**src/rtl/pwm_pkg.sv**
```systemverilog
// Shared constants and FSM state type for the PWM receive path.
package pwm_pkg;

  localparam int unsigned N_DEF   = 512;
  localparam int unsigned PCT_W   = 7;
  localparam int unsigned PCT_MAX = 100;

  typedef enum logic [1:0] {
    IDLE,
    MEAS,
    STUCK
  } state_t;

endpackage

```
**src/rtl/seq_divider.sv**
```systemverilog
// Restoring divider, one quotient bit per cycle; result is presented
// combinationally on the final step so the caller can register it directly.
module seq_divider #(
  parameter int unsigned DW = 16,
  parameter int unsigned QW = 23
) (
  input  logic          i_clk,
  input  logic          i_rst,
  input  logic          i_start,
  input  logic          i_abort,
  input  logic [QW-1:0] i_dividend,
  input  logic [DW-1:0] i_divisor,
  output logic          o_busy,
  output logic          o_done,
  output logic [QW-1:0] o_quotient
);

  localparam int unsigned CW = $clog2(QW + 1);

  logic [DW-1:0] r_div;
  logic [DW-1:0] r_rem;
  logic [QW-1:0] r_quo;
  logic [CW-1:0] r_cnt;
  logic          r_busy;

  logic [DW:0]   w_shift;
  logic [DW-1:0] w_diff;
  logic          w_ge;
  logic          w_last;

  always_comb begin
    w_shift = {r_rem, r_quo[QW-1]};
    w_ge    = (w_shift >= {1'b0, r_div});
    w_diff  = w_shift[DW-1:0] - r_div;
    w_last  = r_busy && (r_cnt == CW'(1));
  end

  // The final step frees the unit in the same cycle so a new start is accepted.
  assign o_busy     = r_busy && !w_last;
  assign o_done     = w_last;
  assign o_quotient = {r_quo[QW-2:0], w_ge};

  always_ff @(posedge i_clk or posedge i_rst) begin
    if (i_rst) begin
      r_div  <= '0;
      r_rem  <= '0;
      r_quo  <= '0;
      r_cnt  <= '0;
      r_busy <= 1'b0;
    end else if (i_abort) begin
      r_busy <= 1'b0;
      r_cnt  <= '0;
    end else if (i_start && !o_busy) begin
      r_div  <= i_divisor;
      r_rem  <= '0;
      r_quo  <= i_dividend;
      r_cnt  <= CW'(QW);
      r_busy <= 1'b1;
    end else if (r_busy) begin
      r_rem <= w_ge ? w_diff : w_shift[DW-1:0];
      r_quo <= {r_quo[QW-2:0], w_ge};
      r_cnt <= r_cnt - 1'b1;
      if (w_last) r_busy <= 1'b0;
    end
  end

endmodule

```
**src/rtl/pwm_duty_meter.sv**
```systemverilog
// PWM receiver: synchronizes the pin, measures period and high time between
// rising edges, and reports rounded duty percent or a stuck-line condition.
module pwm_duty_meter
  import pwm_pkg::*;
#(
  parameter int unsigned N       = N_DEF,
  parameter int unsigned CNT_W   = 16,
  parameter int unsigned TIMEOUT = 4 * N
) (
  input  logic             clk_main,
  input  logic             rst,
  input  logic             pwm_in,
  output logic [PCT_W-1:0] duty_pct,
  output logic [CNT_W-1:0] period,
  output logic             meas_valid,
  output logic             stuck_hi,
  output logic             stuck_lo,
  output logic             overrun
);

  localparam int unsigned      DIV_W   = CNT_W + PCT_W;
  localparam logic [CNT_W-1:0] CNT_MAX = '1;
  localparam logic [CNT_W-1:0] TO_CNT  = CNT_W'(TIMEOUT);

  logic             r_sync1, r_sync2, r_sync3;
  logic [CNT_W-1:0] r_hi_cnt, r_per_cnt, r_per_lat;
  state_t           r_state, w_next;

  logic             w_rise;
  logic             w_start, w_overrun, w_enter_stuck;
  logic [DIV_W-1:0] w_dividend, w_quo;
  logic             w_div_busy, w_div_done;
  logic [PCT_W-1:0] w_duty;

  assign w_rise = r_sync2 && !r_sync3;

  always_ff @(posedge clk_main or posedge rst) begin
    if (rst) begin
      r_sync1 <= 1'b0;
      r_sync2 <= 1'b0;
      r_sync3 <= 1'b0;
    end else begin
      r_sync1 <= pwm_in;
      r_sync2 <= r_sync1;
      r_sync3 <= r_sync2;
    end
  end

  // The boundary cycle itself is high, so both counters restart at 1.
  always_ff @(posedge clk_main or posedge rst) begin
    if (rst) begin
      r_hi_cnt  <= '0;
      r_per_cnt <= '0;
    end else if (w_rise) begin
      r_hi_cnt  <= CNT_W'(1);
      r_per_cnt <= CNT_W'(1);
    end else begin
      if (r_per_cnt != CNT_MAX) r_per_cnt <= r_per_cnt + 1'b1;
      if (r_sync2 && (r_hi_cnt != CNT_MAX)) r_hi_cnt <= r_hi_cnt + 1'b1;
    end
  end

  always_ff @(posedge clk_main or posedge rst) begin
    if (rst) r_state <= IDLE;
    else     r_state <= w_next;
  end

  always_comb begin
    w_next        = r_state;
    w_start       = 1'b0;
    w_overrun     = 1'b0;
    w_enter_stuck = 1'b0;
    unique case (r_state)
      IDLE: begin
        if (w_rise) w_next = MEAS;
      end
      MEAS: begin
        if (w_rise) begin
          if (w_div_busy) w_overrun = 1'b1;
          else            w_start   = 1'b1;
        end else if (r_per_cnt == TO_CNT) begin
          w_enter_stuck = 1'b1;
          w_next        = STUCK;
        end
      end
      STUCK: begin
        if (w_rise) w_next = MEAS;
      end
      default: w_next = IDLE;
    endcase
  end

  assign w_dividend = DIV_W'(r_hi_cnt) * DIV_W'(PCT_MAX) + DIV_W'(r_per_cnt[CNT_W-1:1]);

  seq_divider #(
    .DW(CNT_W),
    .QW(DIV_W)
  ) u_div (
    .i_clk      (clk_main),
    .i_rst      (rst),
    .i_start    (w_start),
    .i_abort    (w_enter_stuck),
    .i_dividend (w_dividend),
    .i_divisor  (r_per_cnt),
    .o_busy     (w_div_busy),
    .o_done     (w_div_done),
    .o_quotient (w_quo)
  );

  assign w_duty = (w_quo > DIV_W'(PCT_MAX)) ? PCT_W'(PCT_MAX) : w_quo[PCT_W-1:0];

  always_ff @(posedge clk_main or posedge rst) begin
    if (rst) begin
      r_per_lat  <= '0;
      duty_pct   <= '0;
      period     <= '0;
      meas_valid <= 1'b0;
      stuck_hi   <= 1'b0;
      stuck_lo   <= 1'b0;
      overrun    <= 1'b0;
    end else begin
      meas_valid <= 1'b0;
      overrun    <= w_overrun;
      if (w_start) r_per_lat <= r_per_cnt;
      // Stuck entry aborts the divider, so a coincident result is dropped.
      if (w_enter_stuck) begin
        stuck_hi   <= r_sync2;
        stuck_lo   <= !r_sync2;
        duty_pct   <= r_sync2 ? PCT_W'(PCT_MAX) : '0;
        period     <= TO_CNT;
        meas_valid <= 1'b1;
      end else if (w_div_done) begin
        duty_pct   <= w_duty;
        period     <= r_per_lat;
        stuck_hi   <= 1'b0;
        stuck_lo   <= 1'b0;
        meas_valid <= 1'b1;
      end
    end
  end

endmodule

```
**config.mk**
```make
export PLATFORM = asap7
export DESIGN_NAME = pwm_duty_meter
export DESIGN_NICKNAME = d
export VERILOG_FILES = /design/src/rtl/pwm_pkg.sv /design/src/rtl/seq_divider.sv /design/src/rtl/pwm_duty_meter.sv
export SDC_FILE = /design/constraint.sdc
export NUM_CORES = 1
export LEC_CHECK = 0
export BUFFER_PORTS_ARGS = -buffer_cell BUFx2_ASAP7_75t_R
export CORE_MARGIN = 2
export CORE_UTILIZATION = 65
export CORNER = BC
export DETAILED_ROUTE_END_ITERATION = 16
export PLACE_DENSITY = 0.85
export SETUP_SLACK_MARGIN = 10.0
export SYNTH_ARGS = -nofsm -noshare
export SYNTH_HDL_FRONTEND = slang
export SYNTH_SLANG_ARGS = --single-unit
```
**constraint.sdc**
```tcl
# times in ps, capacitances in fF
create_clock -name clk_main -period 970 [get_ports clk_main]
set_input_delay 194 -clock clk_main [delete_from_list [all_inputs] [get_ports clk_main]]
set_output_delay 194 -clock clk_main [all_outputs]
set_load 1 [all_outputs]
```
# Word-level counts from Yosys, hierarchy flattened

Cells that the tools add are included.

Bits in registers: 141
Input port bits: 3
Output and inout bits: 27
Word-level logic and storage cells: 95

$add $sub $neg: 5
Multipliers: 1
$lt $le $gt $ge: 2
Equal/unequal tests: 9
Muxes and demuxes: 40
Bitwise operators: 1
Reductions and logical operators: 19

Operator list:

| cell                  | number |
|---|---|
| $mux 16               | 9 |
| $mux 23               | 2 |
| $add 16x1->16 const B | 2 |
| $ne 16x16->1 const B  | 2 |
| $mux 7                | 4 |
| $add 23x15->23        | 1 |
| $gt 23x7->1 const B   | 1 |
| $mul 16x5->21 const B | 1 |
| $mux 1                | 18 |
| $ge 17x16->1          | 1 |
| $eq 16x12->1 const B  | 1 |
| $sub 16x16->16        | 1 |
| $mux 5                | 3 |
| $reduce_bool 2->1     | 4 |
| $mux 2                | 3 |
| $eq 5x1->1 const B    | 1 |
| $logic_and 1x1->1     | 5 |
| $sub 5x1->5 const B   | 1 |
| $logic_not 1->1       | 4 |
| $ne 2x2->1 const B    | 2 |
| $pmux 2 s2            | 1 |
| $reduce_and 2->1      | 2 |
| $reduce_and 3->1      | 1 |
| $reduce_bool 3->1     | 1 |
| 6 further kinds       | 6 |

# Depth between registers and ports, before layout

Gate-level depths: netlist (run 1).

Depth after elaboration: 10
Mapped depth: 21

# Modules after synthesis

A second synthesis (run 1) with hierarchy kept.

Cell total of the unflattened synthesis: 1233
Area total of the unflattened synthesis: 162.480 um^2

By module, submodules not included:

| module         | instances | cells an instance | area an instance (um^2) |
|---|---|---|---|
| pwm_duty_meter | 1         | 773               | 100.369 |
| seq_divider    | 1         | 460               | 62.111 |

# Worst setup path after synthesis (run 1)

Ideal clock, no wire load.

Kind: register to register
From: register r_hi_cnt[2]
To: register u_div.r_quo[20]
Arrival time: 464.4 ps
Data required time: 955.2 ps
Slack: 490.9 ps
Stages on the path, launching flop included: 18
Path buffers: 1
Path through: DFFASRHQNx1 -> BUFx3 -> OR3x1 -> NAND3x1 -> AND2x2 -> FAx1 -> AND2x2 -> OR4x1 -> AND4x2 -> MAJx2 -> MAJx2 -> MAJx2 -> MAJx2 -> OA222x2 -> OA31x2 -> OR4x1 -> XOR2x2 -> AO21x1

Longest elaborated chain between the ends: 3

RTL lines:

| what                   | line                 | RTL |
|---|---|---|
| start, declared        | pwm_duty_meter.sv:26 | `logic [CNT_W-1:0] r_hi_cnt, r_per_cnt, r_per_lat;` |
| start signal, assigned | pwm_duty_meter.sv:59 | `if (r_sync2 && (r_hi_cnt != CNT_MAX)) r_hi_cnt <= r_hi_cnt + 1'b1;` |
| $mul 16x5->21          | pwm_duty_meter.sv:93 | `assign w_dividend = DIV_W'(r_hi_cnt) * DIV_W'(PCT_MAX) + DIV_W'(r_per_cnt[CNT_W-1:1]);` |
| $add 23x15->23         | pwm_duty_meter.sv:93 |  |
| $mux 23                | seq_divider.sv:53    | `end else if (i_start && !o_busy) begin` |
| end signal, assigned   | seq_divider.sv:56    | `r_quo <= i_dividend;` |
| end signal, assigned   | seq_divider.sv:61    | `r_quo <= {r_quo[QW-2:0], w_ge};` |
| end, declared          | seq_divider.sv:22    | `logic [QW-1:0] r_quo;` |

Every way passes these cells.
A chain may end at the register's enable or synchronous reset.

# Final worst setup path (run 1)

Ends and elaborated chain as after synthesis.

==> results list, run 1 <==
* Status: finished, final reports clean
- The post-route netlist has around a third of its cells at a drive strength greater than 1.
- The first global-routing pass estimated 4060 microns of wire.
- For the final routed database, the setup TNS stands at 0 ps.
- Total wirelength of the detailed-routed design: 2470 microns
- Post-synthesis instance area: approximately 140 sq um
* Router iterations before antenna repair: 6
- Clock latency on the worst-skew pair, taken at its later pin, is 63 ps.
- Count of standard-cell rows: 53
- The count of final max-slew check failures was 0.
- Post-synthesis adder-cell area fraction: approximately 3.9%
- The count of buffers added on input and output ports is 29.
- Routed via count divided by cell count: 7.61
- Setup repair after global routing left no endpoint under its margin.
* Chip height: 18.7 microns
- Number of buffers added for setup after CTS: 0
- Xor/xnor share of the synthesized area: a little over an eighth
- Final number of setup-violating endpoints: 0
- Of the total synthesized cell area, the portion taken by AND, OR, NAND and NOR gates is between 20% and 30%.
* Yosys reg bits: 125
- The routed design could run at a clock period as short as 541 ps.
- Die Span X: 18.7 microns
- Routed Antenna Nets: 0
- Full die area: roughly 350 sq um
- The endpoint identified for the worst register-to-register timing path is u_div.r_quo[20].
* Cell taking the most area after synthesis: DFFASRHQNx1
- Final Wtd Congestion: roughly 0.58
- Max-cap violations in this run came to 0.
- Final-report hold violation count: 0
- Max-Slew Margin vs Limit: about 44%
- The root buffer cell chosen for the clock tree is BUFx4.
* Synth unique cells: 47
* Class of the worst hold path: reg2reg
- Compound-gate portion of the synthesized area: between 20% and 30%
- Clock Sinks: 125
- Register-to-register setup slack: about 430 ps
- Wirelength per Cell: just under 2 microns
- The layout has 1,011 filler cells.
- RR Startpoint: r_hi_cnt[2]
* DP Worst Slack: 436 ps
- Clk slew on worst S/H paths: 13 ps
* Critical path launch point type: flip-flop
* Highest net fanout along the worst path: 12
- Initial Utilization: 67.1%
* Commonest register cell after synthesis: DFFASRHQNx1
- Top post-synthesis cells by count: 125 x DFFASRHQNx1, 98 x INVx1, 89 x NAND2x1, 83 x XNOR2x2, 70 x AO21x1
- Total of cells resized after clock tree synthesis: 0
- CTS tree: built
* Detailed Place HPWL: 1820 microns
- For this run, the total global-route usage over all layers was measured as under 10%.
- Data arrives at the worst endpoint at 587 ps.
* Largest cells by area after synthesis: DFFASRHQNx1 34%, XNOR2x2 9.5%, NAND2x1 5.6%
- The most critical setup path has its endpoint at u_div.r_quo[20].
- 0 antenna diodes ended up in the layout.
* Final Cycle Share: 55.7%
- Dividing total power by cell area gives a power density of between 8000 and 9000 nW/um^2.
- Fraction of synthesized cell area taken by the top area cell type: about 34%
* Avg Synthesized Cell Area: 0.138 sq um
* Number of warnings reported in the yosys synthesis log: 1
- The most common cell in the synthesized netlist is DFFASRHQNx1.
- Area growth from synthesis to layout: 8.02%
* Static leakage: 86.5 nW
- For this run, asynchronously set or reset flops after synthesis account for 100%.
- Number of placed I/O pins: 30
* Via count of the first global-routing pass: 8,482
* Worst-case clock buffer depth: 2
- DRC viols: 0
- Measured slew at the worst slew-check pin: 178 ps
- The net count of the finished layout is between 1,000 and 1,500.
- The critical path in this run is classified as reg2reg.
- Entering global routing, the biggest net connects 71 pins.
* Hold Worst Slack: about 30 ps
- Hold repair after CTS inserted 0 buffers.
- Number of instances in the synthesized netlist: 1,014
- For the worst flop-to-flop path, the logic depth is 17.
- Number of buffers created by CTS: 17
- For the worst setup path, the data required time is 1017 ps.
- The most critical setup path has its startpoint at r_hi_cnt[2].
* Worst-case vdd ir drop: 3450 uV
- Global routing finished with a remaining overflow of 0.
- By area, the combinational part of the netlist is dominated by compound AO/OA/AOI/OAI gates.
* Total via count after detailed routing: about 9,500
- After the first detailed-routing iteration, the DRC count stood at 274.
- The worst setup path is captured at a flip-flop.
- Highest achievable clock rate: 1.85 GHz
- Share of synthesized area occupied by flip-flops and latches: 33.9%
- Fin Clk Skew: 4.66 ps
- Least setup slack across all paths after layout: about 430 ps
- Max H-tree Level: 4
* Area of the core: 209 sq um
==> critical path, stage by stage (launching register included) <==
cell and delay, ps:
DFFASRHQNx1 74, INVx2 34, AO21x1 26, NAND3x1 19, AND2x2 20, FAx1 69, AND2x2 34, OR4x1 26
AND4x2 17, MAJx2 20, MAJx2 23, MAJx2 23, MAJx2 21, OA222x2 24, OA31x2 23, OR4x1 29
XOR2x2 25, AO21x1 13
==> cells in the final DEF, fill, tap and decap left out, types with 26 or more instances in the layout <==
| master | instances |
|---|---|
| OA21x2 | 45 |
| AO21x1 | 70 |
| XOR2x2 | 26 |
| BUFx2 | 31 |
| INVx1 | 97 |
| MAJx2 | 32 |
| TIEHIx1 | 125 |
| AND2x2 | 46 |
| XNOR2x2 | 83 |
| OR3x1 | 38 |
| OA211x2 | 31 |
| NAND2x1 | 89 |
| AND3x1 | 33 |
| OR2x2 | 30 |
| NOR2x1 | 26 |
| DFFASRHQNx1 | 125 |
==> report_power, final <==
| group | internal (mW) | switching [mW] |
|---|---|---|
| clock | 0.138 | 0.0838 |
| combinational | 0.384 | 0.280 |
| sequential | 0.280 | 0.0935 |
==> flip-flops by register name, indices dropped and copies added, names as in the netlist, 2 cells and up <==
register / count
duty_pct: 7
u_div.r_div: 8
r_per_lat: 8
u_div.r_rem: 16
r_state: 2
r_per_cnt: 16
period: 16
u_div.r_quo: 23
u_div.r_cnt: 5
r_hi_cnt: 16
==> logic make-up (layout without fill, tap and decap cells) <==
| family | Yosys count | in the layout |
|---|---|---|
| AND/OR/NAND/NOR | 312 | 312 |
| AO/OA/AOI/OAI | 257 | 257 |
| buffers and inverters | 166 | 168 |
| flip-flops | 125 | 125 |
| XOR/XNOR | 115 | 115 |
| adder cells (fa/ha/maj) | 38 | 38 |
| other | 1 | 125 |
==> metal layers <==
metal	part of all wire, %	vias to the layer above	global-route usage (%)	routed length, microns
M2	36	5349	20.0	884
M5	1.4	0	1.36	34
M3	54	542	18.8	1320
M1	-	3552	-	-
M6	0	0	0	0
M4	9.2	39	1.74	228
M7	0	-	0	0
==> stage by stage <==
step                      instance area (sq um)  utilization, %  total power, mW  cells
after floorplan                             145               -            0.977   1138
after global placement                      146            69.9             1.03   1215
after detailed placement                    146            69.9             1.04   1215
after CTS                                   151            72.5             1.26   1246
after global routing                        151            72.5             1.30   1246
final                                       151            72.5             1.26   1246
==> final cells by class <==
class                   instances  area, sq um  area share, %
multi-input cells             722         82.8           54.8
flip-flops and latches        125         47.4           31.3
tie cells                     125         5.47           3.62
inverters                     106         4.83           3.19
clock buffers                  24         4.68           3.10
well taps                     106         3.09           2.04
repair buffers                 31         2.29           1.51
clock inverters                 7        0.583          0.386
==> worst min path at each step <==
stage / startpoint / to / slack [ps] / cells past startpoint
floorplan: r_sync1 / r_sync2 / 31 / 1
finish: r_sync1 / r_sync2 / 30 / 1
detailed placement: r_sync1 / r_sync2 / 33 / 1
global route: r_sync1 / r_sync2 / 32 / 1
CTS: r_sync1 / r_sync2 / 31 / 1
global placement: r_sync1 / r_sync2 / 31 / 1
Power figures use the tool's default switching activity.
==> run 2, diff against run 1 <==
Settings changed: CORE_UTILIZATION 65 to 63, PLACE_DENSITY 0.85 to 0.83.
Clock period 970 ps to 505 ps, I/O delays scaled along.
==> results list, run 2 (synthesized netlist as in run 1, its figures left out) <==
- Chain of cells forming the critical path: INVx2 -> AO21x1 -> AO21x1 -> AND2x2 -> FAx1 -> INVx1 -> FAx1 -> INVx1 -> NAND2x1 -> AO21x1 -> AND4x1 -> XOR2x2 -> MAJx2 -> MAJx2 -> MAJx2 -> OA222x2 -> OA31x2 -> OR4x1 -> XOR2x2 -> AO21x1
- Fin Clk Skew: 6.57 ps (+1.91 ps)
- By instance count, the cell type seen most on the critical path is AO21x1.
* Final-report hold violation count: 0 (unchanged)
- PortBufs: 29 (unchanged)
- Final Cycle Share: 96.0% (+40 points)
- The residual antenna-violating net count after detailed routing was 0 (unchanged).
- RSZ-0062 raised after global routing: no
- The number of maximum-capacitance violations came to 0 (unchanged).
* Status: finished, final reports clean
- Initial Utilization: 64.6% (-2.4 points)
* Chip height: 18.9 microns (+1.2%)
* Wirelength per Cell: 1.95 microns (-1.9%)
- Net switching power figure: 0.899 mW (+97%)
- The final setup violation count was 0 (unchanged).
- The DRC marker count from the first detailed-route iteration came to 241 (-12%).
* Least setup slack across all paths after layout: 20.4 ps (-409 ps)
- The maximum clock rate is 2.06 GHz (+12%).
- Classification of the worst setup path: reg2reg
- The post-route DRC violation count was 0 (unchanged).
- The number of filler cells placed in the layout is 1,081 (+6.9%).
- PwrDens: 15,800 nW/um^2 (+90%)
* Proportion of power drawn by the clock network: 16.6% (-1.1 points)
* Final non-filler cell total: 1,275 (+2.3%)
* Cell family with most CP delay: adder cells
- Static leakage: 89.3 nW (+3.2%)
* Inst Count DP: 1,233 (+1.5%)
- The worst hold path belongs to the class reg2reg.
* Measured slew at the worst slew-check pin: 160 ps (-17.9 ps)
- Switching share of power: 36.9% (+0.67 points)
* Number of flip-flops under the largest register name: 23 (unchanged)
* CP Data Arrival Time: 531 ps (-56 ps)
* Worst path slowest cell: DFFASRHQNx1
- The share of power burned in registers came to 29.1% (-0.6 points).
* Critical path launch point type: flip-flop
- The antenna diode instance count is 0 (unchanged).
* Total via count after detailed routing: 9,511 (+0.31%)
- Overflow left after global routing: 0 (unchanged)
* Clock latency on the worst-skew pair: 65 ps (+2 ps)
* DP Worst Slack: 21.4 ps (-414 ps)
- Minimum clock period after layout: 485 ps (-56.0 ps)
- The number of global-route vias before repair was 8,422 (-0.71%).
* Number of buffers created by CTS: 17 (unchanged)
- Total Nets Final: 1,163 (+2.3%)
- The buffer depth of the longest clock path came to 2 (unchanged).
- The combined buffer and inverter count along the critical path came to 3 (+2).
* Most used cells in the layout excluding fill and tap cells: 125 x DFFASRHQNx1, 125 x TIEHIx1, 97 x INVx1
- The layout cell share with drive strength beyond 1 is 35.6% (+1.5 points).
* WP data required: 552 ps (-465 ps)
- Critical Path Sink Type: flip-flop
* CTS tree: built
* Number of placed I/O pins: 30 (unchanged)
* Clock Sinks: 125 (unchanged)
- Final Wtd Congestion: 0.560 (-2.8%)
* Total global-route track usage: 8.28% (-0.40 points)
* Full die area: 357 sq um (+2.5%)
- The register clock-pin slew on the reported worst setup and hold paths was 13 ps (about the same).
* Detailed Place HPWL: 1830 microns (+0.80%)
* Highest net fanout along the worst path: 6 (-6)
- Register with the most flip-flops: u_div.r_quo
* Maximum number of pins on one net before global-route repair: 94 (+32%)
- Router iterations before antenna repair: 4 (-2)
* Routed via count divided by cell count: 7.46 (-2.0%)
- Max H-tree Level: 4 (unchanged)
- The final non-filler cell area is 154 sq um (+1.7%).
- The row count was 54 (+1.9%).
- The root buffer cell chosen for the clock tree is BUFx4.
- Total of cells resized after clock tree synthesis: 0 (unchanged)
* Area of the core: 217 sq um (+3.8%)
- The instance area at placement is 147 sq um (+1.0%).
- The maximum single-stage delay on the critical path was 57 ps (-18 ps).
- The aggregate routed wire length is 2480 microns (+0.36%).
* Area growth from synthesis to layout: 9.82%
- The relative slew slack came to 49.9% (+5.6 points).
* Comb pwr share: 54.2% (+1.5 points)
* Die Span X: 18.9 microns (+1.2%)
- Internal Power: 1.53 mW (+91%)
- Wire length of the first global-routing pass: 4030 microns (-0.67%)
- Utilization of the core after routing: 71.0% (-1.5 points)
- Final sum of negative setup slack: 0 ps (unchanged)
- The worst IR drop on VDD is 6720 uV (+95%).
- The count of final max-slew check failures came to 0 (unchanged).
==> run 2: cell types whose count changed in the layout (fill, tap and decap cells not counted) <==
cell,before,now
BUFx2,31,30
CKINVDCx5p33,0,1
INVx5,2,4
INVx4,1,2
BUFx8,0,2
BUFx16f,0,1
BUFx3,2,27
BUFx12,5,1
==> run 2: power groups by stage <==
stage | logic (mW) | clock network (mW) | registers [mW]
after floorplan | 1.19 | 0 | 0.683
after global placement | 1.28 | 0 | 0.711
after detailed placement | 1.30 | 0 | 0.714
after CTS | 1.30 | 0.406 | 0.708
after global routing | 1.37 | 0.420 | 0.718
final | 1.32 | 0.405 | 0.708
==> run 2: per-layer routing <==
layer	up-vias	global-route usage, %	routed length, microns
M1	3603	-	-
M2	5325	19.2	910
M3	537	17.7	1310
M4	46	1.91	225
M5	0	1.23	34
M6	0	0	0
M7	-	0	0
==> run 2: metrics by stage <==
stage | hold WS (ps) | power, mW
2_1_floorplan | 30.8 | 1.88
3_3_place_gp | 31.4 | 1.99
3_5_place_dp | 32.8 | 2.01
4_1_cts | 33.0 | 2.42
5_1_grt | 32.5 | 2.51
6_report | 32.3 | 2.43
==> run 2: cell type report <==
type                    instances  area, sq um  share of cell area [%]
clock inverters                11         1.20                   0.778
flip-flops and latches        125         47.4                    30.8
clock buffers                  21         4.02                    2.62
inverters                     106         4.83                    3.14
repair buffers                 57         4.80                    3.12
tie cells                     125         5.47                    3.56
well taps                     108         3.15                    2.05
multi-input cells             722         82.8                    53.9
==> run 2: path summary, 6_finish.rpt <==
check                            startpoint              end  slack [ps]  cells after the start
worst max-delay path            r_hi_cnt[2]  u_div.r_quo[20]          20                     20
worst min-delay path                r_sync1          r_sync2          32                      1
worst max register to register  r_hi_cnt[2]  u_div.r_quo[20]          20                     20
worst min register to register      r_sync1          r_sync2          32                      1
max in group asynchronous               rst        period[6]         369                      3
min in group asynchronous               rst     r_hi_cnt[15]          51                      2
==> run 2: worst reg2reg max path, stage delays in order (launching register included) <==
cell         delay [ps]
DFFASRHQNx1          57
INVx2                10
AO21x1               22
AO21x1               18
AND2x2               17
FAx1                 21
INVx1                17
FAx1                 33
INVx1                16
NAND2x1              12
AO21x1               12
AND4x1               22
XOR2x2               24
MAJx2                25
MAJx2                23
MAJx2                21
OA222x2              24
OA31x2               23
OR4x1                32
XOR2x2               25
AO21x1               13
==> run 2: what timing repair did <==
action,in CTS,in global routing
setup buffers,0,9
setup endpoints to repair,0,4
hold buffers,0,0
==> run 3, diff against run 2 <==
Settings changed: CELL_PAD_IN_SITES_DETAIL_PLACEMENT set to 1, CELL_PAD_IN_SITES_GLOBAL_PLACEMENT set to 1, CORE_ASPECT_RATIO set to 1.1, CORE_UTILIZATION 63 to 52, CTS_BUF_LIST set to BUFx4_ASAP7_75t_R, PLACE_DENSITY 0.83 to unset, PLACE_DENSITY_LB_ADDON set to 0.1.
==> results list, run 3 (synthesized netlist as in run 1, its figures left out) <==
- Slowest Stage Delay on Critical Path: 58 ps (+2 ps)
- First DRT Iteration DRCs: 279 (+16%)
- Routed via count divided by cell count: 7.29 (-2.3%)
- The height of the die came to 21.2 microns (+12%).
* Most used cells in the layout excluding fill and tap cells: 125 x DFFASRHQNx1, 125 x TIEHIx1, 97 x INVx1
- Endpoint of the worst register-to-register path: u_div.r_quo[20]
* Count of inserted antenna diode cells: 0 (unchanged)
- CTS Hold Bufs: 0 (unchanged)
- DRC viols: 0 (unchanged)
- The global-route wire length before repair came to 4350 microns (+8.0%).
- The worst setup path is launched from a flip-flop.
* Wirelength per Cell: 2.11 microns (+8.4%)
* Total Nets Final: 1,157 (-0.52%)
- The cell area power density is 15,000 nW/um^2 (-5.0%).
- The worst setup path is captured at a flip-flop.
- Total of cells resized after clock tree synthesis: 0 (unchanged)
- Worst-case vdd ir drop: 8230 uV (+22%)
* Clock latency on the worst-skew pair: 57 ps (-8 ps)
- Register with the most flip-flops: u_div.r_quo
- Number of buffers added for setup after CTS: 0 (unchanged)
- Total via count after detailed routing: 9,378 (-1.4%)
* GR Layer Usage M2: 17.1% (-2.1 points)
* RR Startpoint: r_hi_cnt[1]
- Area of the core: 265 sq um (+22%)
* Final Cycle Share: 94.7% (-1.2 points)
- The overall die area was 416 sq um (+17%).
* RSZ-0062 raised after global routing: no
* Number of placed I/O pins: 30 (unchanged)
* Highest achievable clock rate: 2.09 GHz (+1.3%)
- TritonCTS built the clock tree.
- The layout cell share with drive strength beyond 1 is 35.2% (-0.33 points).
* Most Used Layer, Global Route: M3
- The final setup violation count was 0 (unchanged).
- Static leakage: 86.0 nW (-3.7%)
* Maximum number of pins on one net before global-route repair: 64 (-32%)
- M4 track demand over resource: 1.38% (-0.53 points)
- The register clock-pin slew on the reported worst setup and hold paths is 20 ps (+6 ps).
* Fraction of M3 tracks used by global routing: 17.8% (+0.051 points)
- Startpoint of the most critical hold path: r_sync1
- The worst setup slack for register-to-register paths is 27 ps (+6 ps).
- The top fanout value on the critical path is 6 (unchanged).
- The count of final max-slew check failures is 0 (unchanged).
- Endpoint, Worst Hold: r_sync2
- Clock Sinks: 125 (unchanged)
- The residual antenna-violating net count after detailed routing is 0 (unchanged).
- WP data required: 546 ps (-6 ps)
* Detailed Place HPWL: 2090 microns (+14%)
- The die outline width is 19.6 microns (+3.9%).
- Worst Reg2Reg Path Length in Cells: 19 (-5.0%)
* Final sum of negative setup slack: 0 ps (unchanged)
- In this run the worst hold path is classified as reg2reg.
- The worst hold margin was 32.9 ps (+0.614 ps).
- The cell sitting at the root of the clock tree is a BUFx4.
* Max-Cap Viols: 0 (unchanged)
- Count of standard-cell rows: 63 (+17%)
- Classification of the worst setup path: reg2reg
- Measured slew at the worst slew-check pin: 177 ps (+16.2 ps)
* Worst path slowest cell: DFFASRHQNx1
* Initial Utilization: 52.9% (-12 points)
* Overflow left after global routing: 0 (unchanged)
- The TritonCTS buffer count came to 17 (unchanged).
- Final Wtd Congestion: 0.538 (-3.9%)
- Compared with the post-synthesis result, the final layout area differs by 8.22%.
- Total global-route track usage: 7.81% (-0.46 points)
- The clock period minus worst slack is 478 ps (-6.26 ps).
- Worst-case clock buffer depth: 2 (unchanged)
- The cell depth of the worst min-delay path is 1 (unchanged).
* PortBufs: 29 (unchanged)
- Fin Clk Skew: 4.57 ps (-2.01 ps)
- The final critical-path setup slack was 26.6 ps (+6.26 ps).
- The final count of hold timing violations came to 0 (unchanged).
- Via count of the first global-routing pass: 8,799 (+4.5%)
- Walking the worst path, the cells encountered are OR3x1 -> NAND3x1 -> AND2x2 -> FAx1 -> INVx1 -> FAx1 -> BUFx3 -> NAND2x1 -> AO21x1 -> AND4x1 -> XOR2x2 -> MAJx2 -> MAJx2 -> MAJx2 -> OA222x2 -> OA31x2 -> OR4x1 -> XOR2x2 -> AO21x1.
- In this design, the largest share of critical-path delay is due to simple AND/OR/NAND/NOR gates.
* DP Worst Slack: 32.4 ps (+11.0 ps)
* Max H-tree Level: 4 (unchanged)
- Most frequent cell on the critical path: MAJx2
- The combined buffer and inverter count along the critical path was 2 (-1).
* Number of flip-flops under the largest register name: 23 (unchanged)
- The aggregate routed wire length is 2710 microns (+9.4%).
- The relative slew slack came to 44.8% (-5.1 points).
- The number of detailed-routing iterations run before antenna repair is 4 (unchanged).
- The worst endpoint data arrival time is 520 ps (-12 ps).
- Status: finished, final reports clean
==> run 3: changes by cell type in the layout (fill, tap and decap cells not counted) <==
| cell | change |
|---|---|
| BUFx16f | -1 |
| INVx2 | +3 |
| BUFx4 | +17 |
| BUFx10 | -16 |
| BUFx8 | -2 |
| BUFx2 | -1 |
| BUFx12 | -1 |
| BUFx3 | -5 |
==> run 3: worst max path at each step <==
stage	cells past startpoint	slack (ps)	to	from
floorplan	17	26	u_div.r_quo[20]	r_hi_cnt[2]
global placement	19	37	u_div.r_quo[20]	r_hi_cnt[1]
detailed placement	19	32	u_div.r_quo[20]	r_hi_cnt[1]
CTS	19	27	u_div.r_quo[20]	r_hi_cnt[1]
global route	19	14	u_div.r_quo[20]	r_hi_cnt[1]
finish	19	27	u_div.r_quo[20]	r_hi_cnt[1]
==> run 3: final cells by class <==
cell class	count	area [sq um]
clock buffers	18	1.84
clock inverters	14	1.37
fillers	1914	113
inverters	106	4.83
multi-input cells	722	82.8
flip-flops and latches	125	47.4
well taps	126	3.67
tie cells	125	5.47
repair buffers	51	4.04
==> run 3: power by group <==
part	leakage (nW)	internal, mW	switching [mW]	total, mW
registers	14.1	0.536	0.169	0.705
logic	69.6	0.754	0.560	1.31
clock network	2.21	0.101	0.157	0.258
==> run 3: through the flow <==
stage	utilization (%)	instance area [sq um]	total power, mW	cells
3_3_place_gp	56.0	148	2.01	1255
2_1_floorplan	-	145	1.88	1138
6_report	57.2	151	2.28	1287
5_1_grt	57.2	151	2.36	1287
4_1_cts	57.2	151	2.29	1287
3_5_place_dp	56.0	148	2.03	1255
==> run 3: worst reg2reg max path: stages (launching register included) <==
cell and delay (ps):
DFFASRHQNx1 58, OR3x1 31, NAND3x1 21, AND2x2 20, FAx1 19, INVx1 18, FAx1 20, BUFx3 20
NAND2x1 9, AO21x1 12, AND4x1 24, XOR2x2 25, MAJx2 25, MAJx2 23, MAJx2 22, OA222x2 24
OA31x2 24, OR4x1 30, XOR2x2 25, AO21x1 13
==> run 3: per-layer routing <==
metal / wire (microns) / share of wire, %
M2: 1050 / 39
M3: 1500 / 55
M4: 129 / 4.8
M5: 28 / 1.0
M6: 0 / 0
M7: 0 / 0
